`config.mk`:
```
export PLATFORM = ihp-sg13g2
export DESIGN_NAME = serial_adder
export DESIGN_NICKNAME = d
export VERILOG_FILES = /design/src/rtl/serial_adder.sv
export SDC_FILE = /design/constraint.sdc
export NUM_CORES = 1
export LEC_CHECK = 0
export BUFFER_PORTS_ARGS = -buffer_cell sg13g2_buf_2
export CORE_MARGIN = 20
export CORE_UTILIZATION = 30
export DETAILED_ROUTE_END_ITERATION = 7
export SLEW_MARGIN = 20
export SYNTH_ARGS = -nofsm -noshare
export SYNTH_HDL_FRONTEND = slang
export SYNTH_SLANG_ARGS = --single-unit
```
`constraint.sdc`:
```
create_clock -name clk -period 1.85 [get_ports clk]
set_input_delay 0.2775 -clock clk [delete_from_list [all_inputs] [get_ports clk]]
set_output_delay 0.2775 -clock clk [all_outputs]
set_load 0.01 [all_outputs]
```
`src/rtl/serial_adder.sv`:
```
// Bit-serial adder/subtractor: one full-adder cell, LSB first, one bit per clock.
// Result registers update only on completion or reset, so they stay stable between operations.
module serial_adder #(
    parameter int WIDTH = 8
) (
    input  logic             clk,
    input  logic             reset,
    input  logic             start,
    input  logic [WIDTH-1:0] a,
    input  logic [WIDTH-1:0] b,
    input  logic             cin,
    input  logic             sub,
    output logic             busy,
    output logic             done,
    output logic [WIDTH-1:0] sum,
    output logic             cout,
    output logic             ovf
);

    localparam int CW = $clog2(WIDTH) + 1;
    localparam logic [CW-1:0] LAST = CW'(WIDTH - 1);

    typedef enum logic [1:0] {
        IDLE = 2'd0,
        RUN  = 2'd1,
        DONE = 2'd2
    } state_t;

    state_t           state;
    logic [CW-1:0]    cnt;
    logic [WIDTH-1:0] sh_a;
    logic [WIDTH-1:0] sh_b;
    logic [WIDTH-1:0] res;
    logic             c;

    logic             s;
    logic             c_next;
    logic [WIDTH-1:0] res_next;

    // c is still the carry into the current bit here; on the last bit it is the carry into the MSB.
    always_comb begin
        s        = sh_a[0] ^ sh_b[0] ^ c;
        c_next   = (sh_a[0] & sh_b[0]) | (sh_a[0] & c) | (sh_b[0] & c);
        res_next = res >> 1;
        res_next[WIDTH-1] = s;
    end

    always_ff @(posedge clk) begin
        if (reset) begin
            state <= IDLE;
            busy  <= 1'b0;
            done  <= 1'b0;
            sum   <= '0;
            cout  <= 1'b0;
            ovf   <= 1'b0;
            cnt   <= '0;
            sh_a  <= '0;
            sh_b  <= '0;
            res   <= '0;
            c     <= 1'b0;
        end else begin
            case (state)
                IDLE, DONE: begin
                    if (start) begin
                        sh_a  <= a;
                        sh_b  <= sub ? ~b : b;
                        c     <= sub ? 1'b1 : cin;
                        cnt   <= '0;
                        state <= RUN;
                        busy  <= 1'b1;
                        done  <= 1'b0;
                    end else begin
                        state <= IDLE;
                        busy  <= 1'b0;
                        done  <= 1'b0;
                    end
                end
                RUN: begin
                    sh_a <= sh_a >> 1;
                    sh_b <= sh_b >> 1;
                    res  <= res_next;
                    c    <= c_next;
                    cnt  <= cnt + CW'(1);
                    if (cnt == LAST) begin
                        sum   <= res_next;
                        cout  <= c_next;
                        ovf   <= c ^ c_next;
                        state <= DONE;
                        busy  <= 1'b0;
                        done  <= 1'b1;
                    end
                end
                default: begin
                    state <= IDLE;
                    busy  <= 1'b0;
                    done  <= 1'b0;
                end
            endcase
        end
    end

endmodule
```
==> results.cfg, run 1 <==
[grt]
grt_max_degree = 9
grt_overflow = 0
grt_pass1_wl_um = 9400
first_global_vias = 1623
antenna_found_initial = 0
grt_use_total_pct = 3.84

[placement]
place_hpwl_um = 4560
portBuffers = 32
place_congestion = 0.509
dpl_cell_area_um2 = 4040

[final_layout]
fin_area_um2 = 4210
final_layout_size_suffix_gt1_share_pct = 15.9
postLayoutCoreUtil_pct = 38.5
final_cell_mix = nand2_1 (47), dfrbpq_1 (41), tiehi (41)
diodes = 0
area.growth.synth_to_final_pct = 21.0
layout.nets = 306
final_common_cell = nand2_1
nFillCells = 733

[setup_path]
r2r_cells = 5
r2r_slack_ps = 620
crit_path_end_kind = flop
cp.arrival_ps = 1330
path_max_fanout = 7
startpoint_type = flop
reg2reg_to = sh_a[0]$_SDFFE_PP0P_
worstReg2RegStart = busy$_SDFFE_PP0P_
crit_required_ps = 1950
path_class = reg2reg

[hold_path]
hold_depth = 2
hold_path_startpoint = reset
min_to = sum[7]$_SDFFE_PP0P_
hold_class = in2reg

[clock_tree]
cts_tree = done
cts_setup_buffers = 0
clkLatencyLatePin_ps = 230
clock_sinks = 41
h-tree-depth = 3
path_clk_slew_ps = 40
clock_path_buffers = 2
cts-hold-fix-buffers = 0
cts_buffers = 9
root_buffer = buf_4
cts-resized-gates = 0

[synth]
synth_warnings = 1
ys_seq_area_share_pct = 57.8
synthCells = 199
ys_seq_elements = 41
synth.distinct_cells = 23
synth_area_per_cell_um2 = 17.5
synth_area_um2 = 3480

[timing]
rsz0062_at_grt = no
fin_crit_sh_pct = 66.3
drv_fanout = 0
setup_viol = 0
fmaxAchievable_mhz = 815
hold_slack_ps = 188
timing.slew.headroom_pct = 87.6
worst_pin_slew_ps = 312
maxSlewViolCount = 0
hold_violations = 0
fin_setup_tns_ps = 0
finalCriticalPeriod_ps = 1230
skew_ps = 2.93

[power]
p_int_mw = 1.47
irDropWorstVdd_mv = 4.40
p_seq_share_pct = 70.8
p_switching_mw = 0.296
switching_share_pct = 16.7
power_density_nw_per_um2 = 420
pwr-share-clk_pct = 22.6
leakagePower_nw = 424
power_frac_comb_pct = 6.6

[die]
fp.dieArea_um2 = 21800
fp.dieW_um = 148
num_rows = 27
design.core.area_um2 = 10900
die_y_um = 148
initial_core_util_pct = 31.8
boundaryPins = 33
taps = 0

[detailed_routing]
vias = 1528
vias_per_cell = 5.27
remaining_drc_errors = 0
drtAntennaViolNets = 0
drt_iter0_drc = 78
dr.pass1.iters = 4
routedWlPerCell_um = 20.6
wl_um = 5980

[run]
drv_cap = 0

[status]
status = finished clean
[layout make-up]
cell class                      instances  area (um^2)  area share [%]
Timing Repair Buffer                   49          414            9.83
Clock buffer                            9          131            3.10
Sequential cell                        41         2010            47.7
Clock inverter                          7         38.1           0.906
Tie cell                               41          298            7.07
Multi-Input combinational cell        143         1320            31.3
[metrics by stage]
stage          cells  setup slack, ps  power, mW
2_1_floorplan    239              907       1.35
5_1_grt          290              493       1.83
3_5_place_dp     274              615       1.38
6_report         290              624       1.77
4_1_cts          290              612       1.78
3_3_place_gp     274              614       1.38
[registers in the layout, indices dropped and copies added (netlist names), 4 cells and up]
name / flops
cnt: 4
res: 7
sh_a: 8
sh_b: 8
sum: 8
[Yosys cell counts, drive strengths merged]
library cell  instances  area share (%)
or3                   1            0.42
xnor2                 2            0.84
nor2b                 2            0.52
nand3                 2            0.52
nor3                  5             1.9
nand2b                3            0.78
or2                   1            0.26
nand3b                2            0.73
tiehi                 1            0.21
and2                  1            0.26
a21oi                34             8.9
dfrbpq               41              58
nor2                 12             2.6
a22oi                17             5.3
nand2                47             9.8
buf                  14             4.1
o21ai                 5             1.3
xor2                  9             3.8
[cells by family (layout without fill, tap and decap cells)]
family	Yosys count	count (layout)	share of synthesized area, %
other	1	41	0.209
AOI/OAI and AO/OA	56	56	15.5
buffers and inverters	14	65	4.07
DFF	41	41	57.8
and+or+nand+nor	76	76	17.9
xor gates and xnor gates	11	11	4.59
[how the worst max path moves through the flow]
| stage | start | endpoint | slack [ps] |
|---|---|---|---|
| after floorplan | start | sh_a[0]$_SDFFE_PP0P_ | 910 |
| after global placement | busy$_SDFFE_PP0P_ | sh_a[0]$_SDFFE_PP0P_ | 610 |
| after detailed placement | start | sh_b[7]$_SDFFE_PP0P_ | 610 |
| after CTS | busy$_SDFFE_PP0P_ | sh_a[0]$_SDFFE_PP0P_ | 610 |
| after global routing | busy$_SDFFE_PP0P_ | sh_a[0]$_SDFFE_PP0P_ | 490 |
| final | busy$_SDFFE_PP0P_ | sh_a[0]$_SDFFE_PP0P_ | 620 |
[layer usage]
| metal | GRT usage [%] | wire (um) | share of wire [%] |
|---|---|---|---|
| Metal5 | 0 | 0 | 0 |
| Metal4 | 0 | 52 | 0.87 |
| Metal3 | 6.53 | 2780 | 46 |
| Metal2 | 9.14 | 3150 | 53 |
[worst max-delay path, cell delays in order, from the launching register on]
cell	delay, ps
dfrbpq_1	220
nor2b_1	300
buf_1	220
buf_1	180
a22oi_1	120
a21oi_1	70
[power groups by stage]
stage / Combinational [mW] / Clock [mW] / Sequential [mW]
2_1_floorplan: 0.0855 / 0 / 1.26
3_3_place_gp: 0.114 / 0 / 1.27
3_5_place_dp: 0.116 / 0 / 1.27
4_1_cts: 0.117 / 0.415 / 1.25
5_1_grt: 0.131 / 0.451 / 1.25
6_report: 0.116 / 0.400 / 1.25
(Power assumes the default switching activity.)
==> run 2: changes to the inputs <==
- clock period: 1.85 -> 1.2 ns (I/O delays scaled with it)
==> run 2 against run 1 <==
  * Cell count grew 0.69%
  * Clock skew shrank 0.98 ps
  * Highest routed layer unchanged
  * First-iteration DRC count shrank 31%
  * Non-clock buffer count grew 2
  * Register-to-register slack lost 510 ps
  * Sequential cell count is the same
  * Clock power grew 54%
  * Die area is the same
  * Final area grew 0.82%
  * Worst hold slack lost 47 ps
  * Critical path type unchanged
  * Power grew 54%
==> results.cfg, run 2 (synthesis results as in run 1) <==
[setup_path]
worstReg2RegStart = cnt[0]$_SDFFE_PP0P_
reg2reg_to = sum[7]$_SDFFE_PP0P_
r2r_cells = 5
path_max_fanout = 7
path_class = reg2reg
crit_path_end_kind = flop
startpoint_type = flop
cp.arrival_ps = 1190
r2r_slack_ps = 110
crit_required_ps = 1300

[die]
initial_core_util_pct = 31.8
fp.dieW_um = 148
design.core.area_um2 = 10900
boundaryPins = 33
die_y_um = 148
taps = 0
num_rows = 27
fp.dieArea_um2 = 21800

[timing]
drv_fanout = 0
setup_viol = 0
worst_pin_slew_ps = 245
skew_ps = 1.95
fmaxAchievable_mhz = 918
finalCriticalPeriod_ps = 1090
hold_slack_ps = 142
hold_violations = 0
fin_crit_sh_pct = 90.8
fin_setup_tns_ps = 0
rsz0062_at_grt = no
timing.slew.headroom_pct = 90.2
maxSlewViolCount = 0

[run]
drv_cap = 0

[clock_tree]
h-tree-depth = 3
path_clk_slew_ps = 40
cts_setup_buffers = 0
clock_sinks = 41
cts-resized-gates = 0
clock_path_buffers = 2
cts-hold-fix-buffers = 0
root_buffer = buf_4
clkLatencyLatePin_ps = 230
cts_tree = done
cts_buffers = 9

[grt]
use_metal4_pct = 0
grtUsagemetal3_pct = 6.89
top_usage_layer = Metal2
grt_max_degree = 9
first_global_vias = 1645
grtUsagemetal2_pct = 9.97
grt_overflow = 0
grt_use_total_pct = 4.13
grt_pass1_wl_um = 9910
antenna_found_initial = 0

[detailed_routing]
vias_per_cell = 5.34
vias = 1559
wl_um = 6250
dr.pass1.iters = 4
routedWlPerCell_um = 21.4
remaining_drc_errors = 0
drt_iter0_drc = 54
drtAntennaViolNets = 0

[final_layout]
biggestRegsByFlops = sh_a (8), sh_b (8), sum (8)
layout.nets = 308
final_cell_mix = nand2_1 (47), dfrbpq_1 (41), tiehi (41)
final_common_cell = nand2_1
nFillCells = 723
final_layout_size_suffix_gt1_share_pct = 16.8
postLayoutCoreUtil_pct = 38.8
multi_input_area_um2 = 1320
regArea_um2 = 2010
area.growth.synth_to_final_pct = 22.0
diodes = 0

[power]
power_density_nw_per_um2 = 643
switching_share_pct = 16.8
leakagePower_nw = 425
irDropWorstVdd_mv = 6.22
p_int_mw = 2.27
p_switching_mw = 0.458
power_frac_comb_pct = 6.7
pwr-share-clk_pct = 22.6
p_seq_share_pct = 70.7
power_mw = 2.73

[hold_path]
hold_path_startpoint = a[7]
min_to = sh_a[7]$_SDFFE_PP0P_
hold_depth = 3
hold_class = in2reg

[placement]
place_congestion = 0.511
place_hpwl_um = 4760
portBuffers = 32

[status]
status = finished clean
[run 2: changes by cell type in the layout (fill, tap and decap cells not counted), sizes merged]
| cell | change |
|---|---|
| buf | +2 |
[run 2: per-layer routing]
metal	vias up	wire (um)
Metal3	16	2820
Metal1	850	-
Metal5	-	0
Metal4	0	61
Metal2	693	3370
[run 2: through the flow]
stage	cells	setup WS, ps	area, um^2
final	292	110	4240
after global routing	292	12.5	4240
after CTS	292	93.5	4240
after detailed placement	276	113	4070
after global placement	276	114	4070
after floorplan	239	296	3770
[run 2: power groups by stage]
stage / sequential [mW] / combinational, mW / clock, mW
floorplan: 1.95 / 0.132 / 0
CTS: 1.93 / 0.182 / 0.636
global placement: 1.95 / 0.179 / 0
global route: 1.93 / 0.206 / 0.674
detailed placement: 1.95 / 0.181 / 0
finish: 1.93 / 0.183 / 0.617
[run 2: area by class of cell]
type / instances / share of cell area, %
flip-flops and latches: 41 / 47.3
repair buffers: 51 / 10.6
multi-input cells: 143 / 31.1
clock buffers: 9 / 3.08
clock inverters: 7 / 0.898
tie cells: 41 / 7.01
[run 2: worst max path at each step]
stage	start	endpoint	slack, ps	cells past startpoint
final	cnt[0]$_SDFFE_PP0P_	sum[7]$_SDFFE_PP0P_	110	5
after global routing	busy$_SDFFE_PP0P_	cnt[0]$_SDFFE_PP0P_	10	5
after CTS	cnt[0]$_SDFFE_PP0P_	sum[3]$_SDFFE_PP0P_	90	5
after detailed placement	cnt[0]$_SDFFE_PP0P_	sum[7]$_SDFFE_PP0P_	110	5
after floorplan	cnt[0]$_SDFFE_PP0P_	cout$_SDFFE_PP0P_	300	5
after global placement	busy$_SDFFE_PP0P_	c$_SDFFE_PP0P_	110	5
[run 2: worst max-delay path: stages (launching register included)]
cell and delay [ps]:
dfrbpq_1 220, nand3_1 220, nor3_2 240, buf_8 150, nand2_1 50, a21oi_1 80
